File: src/rtl/pm_otf_converter_if.sv
// Handshake bundle between the online-multiplier product path and the
// on-the-fly converter: start/z_in in, busy/done/q back.
interface pm_otf_converter_if #(
    parameter int N = 4
);
    logic             start;
    logic [4*N-1:0]   z_in;
    logic             busy;
    logic             done;
    logic [2*N:0]     q;

    // Requester side: issues start with a product word, watches the result.
    modport master (
        output start,
        output z_in,
        input  busy,
        input  done,
        input  q
    );

    // Converter side.
    modport slave (
        input  start,
        input  z_in,
        output busy,
        output done,
        output q
    );
endinterface

File: src/rtl/pm_otf_converter.sv
// On-the-fly conversion of a 2N-digit borrow-save product word (MSD first,
// one digit per clock) into a 2N+1 bit two's-complement integer, using the
// classic Q / QM register pair where QM always equals Q - 1.
module pm_otf_converter #(
    parameter int N = 4
) (
    input  logic                  clk,
    input  logic                  rst,
    pm_otf_converter_if.slave     bus
);
    localparam int ZW    = 4 * N;
    localparam int QW    = 2 * N + 1;
    localparam int CNT_W = (2 * N > 1) ? $clog2(2 * N) : 1;
    localparam logic [CNT_W-1:0] LAST_CNT = CNT_W'(2 * N - 1);

    typedef enum logic [1:0] {
        ST_IDLE = 2'd0,
        ST_CONV = 2'd1,
        ST_DONE = 2'd2
    } state_t;

    state_t             state_reg;
    logic [ZW-1:0]      shreg_reg;
    logic [QW-1:0]      q_acc_reg;
    logic [QW-1:0]      qm_reg;
    logic [CNT_W-1:0]   cnt_reg;
    logic               busy_reg;
    logic               done_reg;
    logic [QW-1:0]      q_out_reg;

    logic [1:0]         msd;
    logic [QW-1:0]      q_acc_next;
    logic [QW-1:0]      qm_next;

    assign msd = shreg_reg[ZW-1:ZW-2];

    // Digit append for the current MSD; the bit shifted out of the top of
    // Q/QM is dropped, which is safe because |Z| < 2^(2N).
    always_comb begin
        q_acc_next = {q_acc_reg[QW-2:0], 1'b0};
        qm_next    = {qm_reg[QW-2:0], 1'b1};
        case (msd)
            2'b10: begin // +1
                q_acc_next = {q_acc_reg[QW-2:0], 1'b1};
                qm_next    = {q_acc_reg[QW-2:0], 1'b0};
            end
            2'b01: begin // -1
                q_acc_next = {qm_reg[QW-2:0], 1'b1};
                qm_next    = {qm_reg[QW-2:0], 1'b0};
            end
            default: begin // 00 and 11 both encode zero
                q_acc_next = {q_acc_reg[QW-2:0], 1'b0};
                qm_next    = {qm_reg[QW-2:0], 1'b1};
            end
        endcase
    end

    // Control FSM with datapath; all outputs registered. A start seen in
    // DONE reloads immediately so back-to-back words take 2N+1 cycles each.
    always_ff @(posedge clk) begin
        if (rst) begin
            state_reg <= ST_IDLE;
            shreg_reg <= '0;
            q_acc_reg <= '0;
            qm_reg    <= '1;
            cnt_reg   <= '0;
            busy_reg  <= 1'b0;
            done_reg  <= 1'b0;
            q_out_reg <= '0;
        end else begin
            case (state_reg)
                ST_IDLE, ST_DONE: begin
                    done_reg <= 1'b0;
                    if (bus.start) begin
                        shreg_reg <= bus.z_in;
                        q_acc_reg <= '0;
                        qm_reg    <= '1;
                        cnt_reg   <= '0;
                        busy_reg  <= 1'b1;
                        state_reg <= ST_CONV;
                    end else begin
                        busy_reg  <= 1'b0;
                        state_reg <= ST_IDLE;
                    end
                end
                ST_CONV: begin
                    shreg_reg <= {shreg_reg[ZW-3:0], 2'b00};
                    q_acc_reg <= q_acc_next;
                    qm_reg    <= qm_next;
                    cnt_reg   <= cnt_reg + 1'b1;
                    if (cnt_reg == LAST_CNT) begin
                        q_out_reg <= q_acc_next;
                        done_reg  <= 1'b1;
                        busy_reg  <= 1'b0;
                        state_reg <= ST_DONE;
                    end
                end
                default: begin
                    state_reg <= ST_IDLE;
                    busy_reg  <= 1'b0;
                    done_reg  <= 1'b0;
                end
            endcase
        end
    end

    assign bus.busy = busy_reg;
    assign bus.done = done_reg;
    assign bus.q    = q_out_reg;
endmodule

File: src/flat_wrapper.sv
// flat-port wrapper written by rule: the top's interface ports become plain ports
module pm_otf_converter_flat 
#(
    parameter int N = 4
)
  (clk, rst, bus_start, bus_z_in, bus_busy, bus_done, bus_q);
  pm_otf_converter_if #(.N(N)) bus_i ();
  input  logic clk;
  input  logic rst;
  input wire logic [$bits(bus_i.start)-1:0] bus_start;
  input wire logic [$bits(bus_i.z_in)-1:0] bus_z_in;
  output wire logic [$bits(bus_i.busy)-1:0] bus_busy;
  output wire logic [$bits(bus_i.done)-1:0] bus_done;
  output wire logic [$bits(bus_i.q)-1:0] bus_q;
  assign bus_i.start = bus_start;
  assign bus_i.z_in = bus_z_in;
  assign bus_busy = bus_i.busy;
  assign bus_done = bus_i.done;
  assign bus_q = bus_i.q;
  pm_otf_converter #(.N(N)) u_core (.clk(clk), .rst(rst), .bus(bus_i));
endmodule
File: config.mk
export PLATFORM = ihp-sg13g2
export DESIGN_NAME = pm_otf_converter_flat
export DESIGN_NICKNAME = d
export VERILOG_FILES = /design/src/rtl/pm_otf_converter_if.sv /design/src/rtl/pm_otf_converter.sv /design/src/flat_wrapper.sv
export SDC_FILE = /design/constraint.sdc
export NUM_CORES = 1
export LEC_CHECK = 0
export ABC_AREA = 1
export BUFFER_PORTS_ARGS = -buffer_cell sg13g2_buf_2
export CAP_MARGIN = 10
export CORE_MARGIN = 20
export CORE_UTILIZATION = 50
export CTS_BUF_LIST = sg13g2_buf_4
export DETAILED_ROUTE_END_ITERATION = 10
export GPL_TIMING_DRIVEN = 0
export PLACE_DENSITY = 0.72
export SLEW_MARGIN = 20
export SYNTH_ARGS = -nofsm -noshare
export SYNTH_HDL_FRONTEND = slang
export SYNTH_SLANG_ARGS = --single-unit
File: constraint.sdc
create_clock -name clk -period 1.3 [get_ports clk]
set_clock_uncertainty 0.15 [all_clocks]
set_input_delay 0.195 -clock clk [delete_from_list [all_inputs] [get_ports clk]]
set_output_delay 0.195 -clock clk [all_outputs]
set_load 0.02 [all_outputs]
## Word level (Yosys, flattened, before mapping)

Index checks and enable logic that the tools add are counted.

| operators by class | value |
|---|---|
| add/sub/neg operators | 1 |
| equal/unequal tests | 7 |
| mux-type cells | 16 |
| bitwise logic cells | 1 |
| reduce and logical (&&, ||, !) cells | 6 |

Operators with widths:

| kind | number |
|---|---|
| $pmux W8 S2 | 3 |
| $pmux W16 S2 | 1 |
| $pmux W9 S2 | 1 |
| $mux W16 | 1 |
| $mux W8 | 2 |
| $pmux W3 S2 | 1 |
| $eq A2 B1 Y1 const B | 2 |
| $eq A2 B2 Y1 const B | 2 |
| $pmux W2 S2 | 1 |
| $reduce_and A2 Y1 | 2 |
| $reduce_or A2 Y1 | 2 |
| $add A3 B1 Y3 const B | 1 |
| $eq A3 B3 Y1 const B | 1 |
| $mux W1 | 3 |
| $mux W3 | 1 |
| $logic_not A2 Y1 | 1 |
| $mux W2 | 1 |
| $ne A2 B1 Y1 const B | 1 |
| $ne A2 B2 Y1 const B | 1 |
| $pmux W1 S2 | 1 |
| $reduce_bool A2 Y1 | 1 |
| $not A1 Y1 | 1 |

| word-level totals | value |
|---|---|
| register bits | 48 |
| input bits | 19 |
| output and inout bits | 11 |
| logic and storage cells | 39 |

## Logic depth before layout (Yosys ltp)

Gate-level depths: netlist (run 1).

| depth | value |
|---|---|
| depth in word-level cells | 4 |
| gate-level depth with buffers | 9 |
| gate-level depth less buffers | 7 |

## Worst setup path after synthesis (run 1)

Ideal clock, no wire load.

| timing path | value |
|---|---|
| path kind | register to register |
| from | register u_core.bus.busy (netlist name) |
| to | register u_core.q_acc_reg[0] |
| library setup time | 126 ps |
| arrival time | 801 ps |
| required time | 1,024 ps |
| slack | 223 ps |
| stages on the path, launching flop included | 8 |
| path buffers | 1 |
| period minus slack after synthesis | 1,077 ps |
| cells stage by stage | dfrbpq_1 inv_1 nand2_1 nand2_2 nor2_2 inv_4 buf_8 o21ai_1 |

RTL lines:

| what | RTL line | RTL |
|---|---|---|
| end signal: assignment | pm_otf_converter.sv:88 | `q_acc_reg <= q_acc_next;` |
| end: declaration | pm_otf_converter.sv:24 | `logic [QW-1:0] q_acc_reg;` |

## Worst setup path in the final report (run 1)

| timing path | value |
|---|---|
| from | register u_core.state_reg[1] |
| to | register u_core.q_acc_reg[2] |

| between the ends | value |
|---|---|
| longest elaborated chain between the ends | 4 |
| elaborated cells on any way between the ends | 8 |
| those cells by class | 3 x eq/ne; 1 x mux; 4 x reduce/logical |

Ends and longest elaborated chain:

| what | RTL line | RTL |
|---|---|---|
| start: declaration | pm_otf_converter.sv:22 | `state_t state_reg;` |
| start signal: assignment | pm_otf_converter.sv:62 | `state_reg <= ST_IDLE;` |
| start signal: assignment | pm_otf_converter.sv:80 | `state_reg <= ST_CONV;` |
| start signal: assignment | pm_otf_converter.sv:83 | `state_reg <= ST_IDLE;` |
| $eq A2 B2 Y1 / $logic_not A2 Y1 (equally long branches) | pm_otf_converter.sv:71 | `case (state_reg)` |
| $reduce_or A2 Y1 | pm_otf_converter.sv:71 |  |
| $ne A2 B2 Y1 (no source line) / $reduce_bool A2 Y1 (equally long branches) | n/a |  |
| $reduce_and A2 Y1 (no source line) | n/a |  |

Parallel ways exist; a longest one is shown, timed or not.
A chain may end at the register's enable or synchronous reset.

==> results of run 1 <==
[per-stage QoR]
step,setup slack [ps],cells
2_1_floorplan,223,327
3_3_place_gp,121,356
3_5_place_dp,-355,371
4_1_cts,5.94,389
5_1_grt,-5.79,393
6_report,69.4,393
[area by class of cell]
class                      instances  area (um^2)
inverter                          17          102
multi-input combinational        203         1680
tie                               47          341
clock buffer                       9          131
sequential                        47         2300
clock inverter                     1         5.44
timing repair buffer              56          562
fill                             424         2690
buffer                            13          152
[Yosys cell counts]
| master | n |
|---|---|
| nand2_1 | 73 |
| inv_4 | 1 |
| tiehi | 1 |
| buf_1 | 5 |
| inv_1 | 14 |
| nor2_2 | 5 |
| o21ai_1 | 40 |
| nand3_1 | 26 |
| buf_8 | 3 |
| dfrbpq_1 | 47 |
| a21oi_1 | 12 |
| a22oi_1 | 1 |
| nand2_2 | 3 |
| a21o_1 | 1 |
| buf_2 | 5 |
| nand2b_1 | 15 |
| nor2b_1 | 1 |
| inv_2 | 2 |
| nor2_1 | 26 |
[logic make-up after synthesis]
logic type,share of synthesized area
AND/OR/NAND/NOR,0.279
AO/OA/AOI/OAI,0.117
flip-flops,0.542
buffers and inverters,0.0598
other,0.00171
[critical path, stage by stage, from the launching register on]
cell	delay, ps
dfrbpq_2	190
inv_2	30
nand2_2	40
buf_8	70
buf_8	70
nand2_2	60
nor2_2	110
inv_4	70
buf_8	80
buf_4	110
o21ai_1	110
[layer usage]
metal   track usage  up-vias  part of all wire
Metal5            0        -                 0
Metal4      0.00161        0             0.024
Metal3        0.102       37              0.44
Metal2        0.164      877              0.54
Metal1            -     1124                 -
[what timing repair did]
action / 4_1_cts / 5_1_grt
hold buffers: 2 / 0
endpoints found under the hold margin: 2 / 0
pin swaps: 1 / 2
endpoints found under the setup margin: 30 / 29
resized for setup: 8 / 8
setup buffers: 6 / 4
[final timing paths]
| path | start | end | slack, ps | depth (start not counted) |
|---|---|---|---|---|
| worst max-delay path | u_core.state_reg[1] | u_core.q_acc_reg[2] | 70 | 10 |
| worst min-delay path | bus_z_in[3] | u_core.shreg_reg[3] | 50 | 3 |
| worst max register to register | u_core.state_reg[1] | u_core.q_acc_reg[2] | 70 | 10 |
| worst min register to register | u_core.shreg_reg[13] | u_core.shreg_reg[13] | 140 | 2 |
[power by group]
group	switching (mW)	internal (mW)	total, mW
combinational	0.189	0.130	0.319
sequential	0.0246	2.00	2.03
clock	0.299	0.257	0.556
==> metrics.txt, run 1 <==
Starting Density=0.533; max reg flops=16; Metal3 wire len=roughly 3.4 mm; Buffers on Ports=29; sequential area share after synthesis=0.542; post-synth top area cell=dfrbpq_1; final slew viol count=0; clock latency on the worst-skew pair=around 230 ps; Layout Utilization=0.662; crit share post-route=0.947; most common library cell in the layout ignoring fill and taps=nand2_1; Sum Neg Setup Slack=0 ps; vias after detailed routing=2038; vias in the first global route=between 2000 and 2500; first-pass GRT wire length=around 13 mm; Max Fclk=0.813 GHz; CTS Sinks=between 40 and 50; Synth top area share=0.542; share of cells above drive strength 1=0.183; overall routing resource usage=0.0648; total power=between 2 and 3 mW; DR vias/cell=5.19; num rows=23; HP Class=in -> reg; Hold Fails Final Rpt=0; # IOs=30; GR Overflow Total=0; most frequent cells in the layout=73 x nand2_1, 47 x tiehi, 46 x dfrbpq_1; core area=roughly 8000 um^2; crit path time final=approximately 1200 ps; WHS=about 54 ps; nets=~410; kind of start point of the critical path=register; die area=~17000 um^2; Power Density=about 550 nW/um^2; Metal2 wire length=about 4.3 mm; design area=roughly 5300 um^2; drt initial violations=69; slew at the pin closest to its max-slew limit=~270 ps; Routed Antenna Nets=0; maximum fanout along the worst path=8; max-fanout violation count=0; Metal4 WL post-DR=191 um; DP Area=around 5000 um^2; Clock Tree Buf Depth=2; critical setup path kind=reg -> reg; wire length per cell=between 20 and 25 um; # diodes=0; Tap Count=0; Slew HR=0.891; Max-Cap Viols=0; post-synthesis cell area=around 4200 um^2; DR DRC count=0; CP Data Arrival Time=roughly 1200 ps; GP Congestion=between 0.4 and 0.5; crit end category=register; total CTS buffers=9; outcome=complete, no violations; initial antenna violation count=0; Clock Tree Root=buf_4; Pleak=about 190 nW; Max IR drop VDD=6.18 mV; Yosys reg bits=47; setup violators final=0; die width=~130 um; Mapped Cells=281; DRT Wirelength=between 7 and 8 mm; Syn-to-layout area delta=24.4%; Netlist cell types=19; post-DP HPWL=between 5 and 6 mm; pin count of the biggest net entering global routing=9; clock transition at the registers of the reported paths=50 ps; chip height=between 100 and 150 um; main area contributors after synthesis=dfrbpq_1 54%, nand2_1 12%, o21ai_1 8.5%; DR pass1 iterations=4; post-synthesis area per instance=between 15 and 20 um^2; CP required=about 1200 ps; Ys Warns=1; htree depth=3; CTS tree=built
Note: power is estimated with default switching activity, not from simulation.
==> run 2: changes to the inputs <==
- CORE_MARGIN: 20 -> not set
- MAX_ROUTING_LAYER: not set -> Metal4
- RECOVER_POWER: not set -> 50
==> run 2 against run 1 <==
  * Flip-flop and latch count is the same
  * Sequential share of layout area grew 0.17 points
  * Core utilization shrank 3.0 points
  * Critical endpoint is now u_core.shreg_reg[3]
  * Die area shrank 7.4%
  * Count of clock-buffer cells in the layout is the same
  * Largest power group unchanged
  * First-iteration DRC count grew 30%
  * Power grew 0.26%
  * Fmax shrank 0.16%
  * Final area shrank 0.38%
  * Register-to-register slack is essentially flat
  * Wire length shrank 1.3%
  * Worst setup slack lost 2.0 ps
==> metrics.txt, run 2 (same netlist as run 1, synthesis figures left out) <==
outcome=complete, no violations; drt initial violations=90 (+30%); # diodes=0 (unchanged); Clock Tree Root=buf_4; Tap Count=0 (unchanged); Max IR drop VDD=6.36 mV (+2.8%); Clock power frac=0.195 (+0.003); CP required=1240 ps (about the same); GP Congestion=0.588 (+19%); pin count of the biggest net entering global routing=9 (unchanged); Routed Antenna Nets=0 (unchanged); Starting Density=0.510 (-0.0222); # IOs=30 (unchanged); crit share post-route=0.948 (+0.00155); wire length per cell=19.7 um (-1.8%); critical setup path kind=reg -> reg; chip height=127 um (-3.8%); switching power=0.523 mW (+2.1%); crit end category=register; GR Overflow Total=0 (unchanged); Power Density=553 nW/um^2 (+0.64%); first-pass GRT wire length=12.5 mm (-0.46%); kind of start point of the critical path=register; CTS Sinks=47 (unchanged); total power=2.91 mW (+0.26%); sequential fraction of design power=0.697 (-0.002); Max Fclk=0.811 GHz (-0.16%); setup violators final=0 (unchanged); final cell count without fillers=395 (+0.51%); num rows=24 (+4.3%); Buffers on Ports=29 (unchanged); Clock Tree Buf Depth=2 (unchanged); clock transition at the registers of the reported paths=50 ps (about the same); Sw Ratio=0.180 (+0.00320); Hold Fails Final Rpt=0 (unchanged); initial antenna violation count=0 (unchanged); Max-Cap Viols=0 (unchanged); Pleak=214 nW (+12%); HP Class=in -> reg; most frequent cells in the layout=72 x nand2_1, 47 x tiehi, 46 x dfrbpq_1; overall routing resource usage=0.0979 (+0.0331); vias after detailed routing=2079 (+2.0%); max reg flops=16 (unchanged); slew at the pin closest to its max-slew limit=273 ps (-1.29 ps); core area=8320 um^2 (+4.3%); CTS tree=built; post-DP HPWL=5.92 mm (+0.38%); CP Data Arrival Time=1180 ps (about the same); crit path time final=1230 ps (+2.01 ps); clock latency on the worst-skew pair=230 ps (about the same); Syn-to-layout area delta=23.9%; DR vias/cell=5.26 (+1.5%); final slew viol count=0 (unchanged); DR DRC count=0 (unchanged); total CTS buffers=9 (unchanged); Slew HR=0.891 (about the same); DR pass1 iterations=4 (unchanged); Placed Cells=371 (unchanged); DRT Wirelength=7.79 mm (-1.3%); share of cells above drive strength 1=0.144 (-0.0389); Pint=2.39 mW (-0.14%); WHS=49.8 ps (-4.46 ps); max-fanout violation count=0 (unchanged); die width=127 um (-3.8%); maximum fanout along the worst path=8 (unchanged); nets=415 (+0.48%); htree depth=3 (unchanged); combinational power share=0.108 (-0.002); die area=16200 um^2 (-7.4%); most common library cell in the layout ignoring fill and taps=nand2_1; vias in the first global route=2041 (-0.44%)
[run 2: final timing paths]
path / startpoint / endpoint / slack (ps) / depth (start not counted)
max reg2reg: u_core.state_reg[1] / u_core.shreg_reg[3] / 70 / 10
min: bus_start / u_core.bus.busy / 50 / 3
max: u_core.state_reg[1] / u_core.shreg_reg[3] / 70 / 10
min reg2reg: u_core.shreg_reg[5] / u_core.shreg_reg[5] / 150 / 2
[run 2: final cells by class]
cell class / instances / area (um^2)
Tie cell: 47 / 341
Clock buffer: 9 / 131
Inverter: 17 / 102
Multi-Input combinational cell: 203 / 1680
Clock inverter: 1 / 5.44
Buffer: 13 / 151
Timing Repair Buffer: 58 / 544
Fill cell: 451 / 3060
Sequential cell: 47 / 2300
[run 2: power by group through the flow]
stage | clock network [mW] | registers [mW] | logic, mW
detailed placement | 0 | 2.05 | 0.273
global route | 0.633 | 2.03 | 0.350
CTS | 0.583 | 2.03 | 0.293
global placement | 0 | 2.05 | 0.253
floorplan | 0 | 2.05 | 0.185
finish | 0.569 | 2.03 | 0.313
[run 2: what timing repair did]
action / CTS / global route
setup buffers: 6 / 6
hold buffers: 2 / 0
resized for setup: 9 / 11
endpoints found under the setup margin: 30 / 37
pin swaps: 3 / 4
hold endpoints to repair: 2 / 0
[run 2: routing by layer]
layer | global-route usage | part of all wire | wire (um)
Metal2 | 0.186 | 0.53 | 4140
Metal3 | 0.106 | 0.42 | 3310
Metal5 | - | 0 | 0
Metal4 | 0 | 0.044 | 340
[run 2: worst max-delay path, cell delays in order (launching register included)]
cell and delay (ps):
dfrbpq_2 200, inv_2 30, nand2_2 40, buf_8 70
buf_8 70, nand2_2 60, nor2_2 140, buf_8 110
buf_4 100, nand2_1 60, o21ai_1 50
[run 2: through the flow]
stage / util / area (um^2) / TNS [ps] / setup WS (ps)
floorplan: - / 4580 / 0 / 223
global placement: 0.582 / 4840 / 0 / 130
detailed placement: 0.595 / 4950 / -4980 / -310
CTS: 0.625 / 5190 / 0 / 1.40
global route: 0.632 / 5260 / -2.04 / -1.93
finish: 0.632 / 5260 / 0 / 67.4
==> run 3: changes to the inputs <==
- CTS_BUF_LIST: sg13g2_buf_4 -> sg13g2_buf_4 sg13g2_buf_8
- PLACE_DENSITY: 0.72 -> 0.77
==> run 3 against run 2 <==
  * Flip-flop and latch count unchanged
  * Worst hold slack got worse by 3.7 ps
  * Via count decreased by 0.91%
  * Power about the same
  * Die area unchanged
  * Final area decreased by 0.93%
  * Cell count decreased by 1.0%
  * Sequential share of layout area increased by 0.41 points
  * Global-route usage about the same
==> metrics.txt, run 3 (same netlist as run 1, synthesis figures left out) <==
outcome=complete, no violations; most used cell, CP=buf_8; vias after detailed routing=2060 (-0.91%); FILL cells=455 (+0.89%); DRT Wirelength=7.91 mm (+1.5%); htree depth=3 (unchanged); Starting Density=0.510 (unchanged); clock transition at the registers of the reported paths=50 ps (about the same); critical setup path kind=reg -> reg; DR DRC count=0 (unchanged); overall routing resource usage=0.0982 (+0.000268); DR vias/cell=5.27 (about the same); vias in the first global route=2020 (-1.0%); CTS tree=built; setup violators final=0 (unchanged); Slew HR=0.884 (-0.00677); Hold Fails Final Rpt=0 (unchanged); Max Fclk=0.812 GHz (about the same); Power Density=559 nW/um^2 (+0.98%); initial antenna violation count=0 (unchanged); nets=411 (-0.96%); die area=16200 um^2 (unchanged); CP Data Arrival Time=1190 ps (about the same); Layout Utilization=0.627 (-0.00589); CP delay by family, top=buffers and inverters; total CTS buffers=9 (unchanged); Metal2 wire length=4.38 mm (+5.8%); Tap Count=0 (unchanged); Critical R2R Launch=u_core.state_reg[1]; wire length per cell=20.2 um (+2.5%); Routed Antenna Nets=0 (unchanged); first-pass GRT wire length=12.4 mm (-0.58%); Max IR drop VDD=6.23 mV (-2.0%); setup ws final=68.6 ps (+1.20 ps); Metal3 wire len=3.35 mm (+1.2%); CP required=1260 ps (+20 ps); worst hold endpoint=u_core.shreg_reg[3]; DP Worst Slack=-265 ps (+45.5 ps); maximum fanout along the worst path=8 (unchanged); GR Overflow Total=0 (unchanged); num rows=24 (unchanged); max layer used=Metal4; most common library cell in the layout ignoring fill and taps=nand2_1; largest stage delay on the critical path=200 ps (about the same); CTS Sinks=47 (unchanged); Critical path buffers and inverters=6 (+1); chip height=127 um (unchanged); Clock Tree Root=buf_4; DR pass1 iterations=4 (unchanged); unrepaired setup endpoints after global routing=no; cell breakdown of the critical path=inv_2 > nand2_2 > buf_8 > buf_4 > nand2_2 > nor2_2 > inv_4 > buf_8 > buf_8 > o21ai_1; reg-to-reg endpoint=u_core.q_acc_reg[0]; most frequent cells in the layout=72 x nand2_1, 47 x tiehi, 46 x dfrbpq_1; kind of start point of the critical path=register; WHS=46.1 ps (-3.72 ps); crit path time final=1230 ps (-1.20 ps); final slew viol count=0 (unchanged); clock latency on the worst-skew pair=240 ps (about the same); crit share post-route=0.947 (about the same); Hold Path Stages=3 (unchanged); max-fanout violation count=0 (unchanged); post-DP HPWL=6.09 mm (+2.8%); Slowest-stage cell, CP=dfrbpq_2; HP Class=in -> reg; # diodes=0 (unchanged); HP Start=bus_z_in[3]; Metal4 WL post-DR=173 um (-49%); GP Congestion=0.603 (+2.4%); pin count of the biggest net entering global routing=9 (unchanged); Pleak=215 nW (+0.62%); Buffers on Ports=29 (unchanged); Max-Cap Viols=0 (unchanged); Clock Tree Buf Depth=2 (unchanged); Syn-to-layout area delta=22.7%; # IOs=30 (unchanged); drt initial violations=75 (-17%); share of cells above drive strength 1=0.141 (-0.00364); core area=8320 um^2 (unchanged); flop-to-flop setup slack=70 ps (about the same); max reg flops=16 (unchanged); R2R depth=10 (unchanged); slew at the pin closest to its max-slew limit=290 ps (+17.0 ps); die width=127 um (unchanged); crit end category=register
==> run 3: metal layers <==
metal   global-route usage  vias up
Metal1                   -     1122
Metal2               0.181      890
Metal3               0.109       48
Metal4                   0        0
Metal5                   -        -
==> run 3: per-stage QoR <==
stage | instances | power (mW) | area, um^2 | TNS, ps
floorplan | 327 | 2.23 | 4580 | 0
global placement | 356 | 2.30 | 4840 | 0
detailed placement | 371 | 2.33 | 4950 | -4270
CTS | 386 | 2.91 | 5170 | 0
global route | 391 | 3.01 | 5210 | 0
finish | 391 | 2.91 | 5210 | 0
==> run 3: worst min-delay path, delay by kind of cell <==
family / cells / cell delay, ps
buffers and inverters: 1 / 60
AOI/OAI and AO/OA: 2 / 140
==> run 3: power by group <==
| part | switching, mW | internal, mW |
|---|---|---|
| Clock | 0.321 | 0.257 |
| Combinational | 0.185 | 0.120 |
| Sequential | 0.0253 | 2.00 |
==> run 3: worst max path at each step <==
stage | slack (ps) | depth (start not counted) | start | end
after floorplan | 220 | 7 | u_core.bus.busy | u_core.q_acc_reg[0]
after global placement | 140 | 5 | rst | u_core.q_acc_reg[1]
after detailed placement | -260 | 10 | u_core.state_reg[1] | u_core.q_acc_reg[0]
after CTS | 3 | 9 | u_core.shreg_reg[14] | u_core.bus.q[8]
after global routing | 0.1 | 10 | u_core.shreg_reg[14] | u_core.qm_reg[7]
final | 70 | 10 | u_core.state_reg[1] | u_core.q_acc_reg[0]
==> run 3: layout make-up <==
| class | count | area, um^2 | area share |
|---|---|---|---|
| flip-flops and latches | 47 | 2300 | 0.442 |
| multi-input cells | 203 | 1680 | 0.323 |
| repair buffers | 54 | 494 | 0.0947 |
| tie cells | 47 | 341 | 0.0655 |
| plain buffers | 13 | 152 | 0.0292 |
| clock buffers | 9 | 131 | 0.0251 |
| inverters | 17 | 102 | 0.0195 |
| clock inverters | 1 | 5.44 | 0.00104 |
==> run 3: repair_timing <==
| action | CTS | global route |
|---|---|---|
| setup endpoints to repair | 28 | 38 |
| resized for setup | 6 | 9 |
| hold buffers | 2 | 0 |
| setup buffers | 3 | 6 |
| pin swaps | 1 | 3 |
| hold endpoints to repair | 2 | 0 |
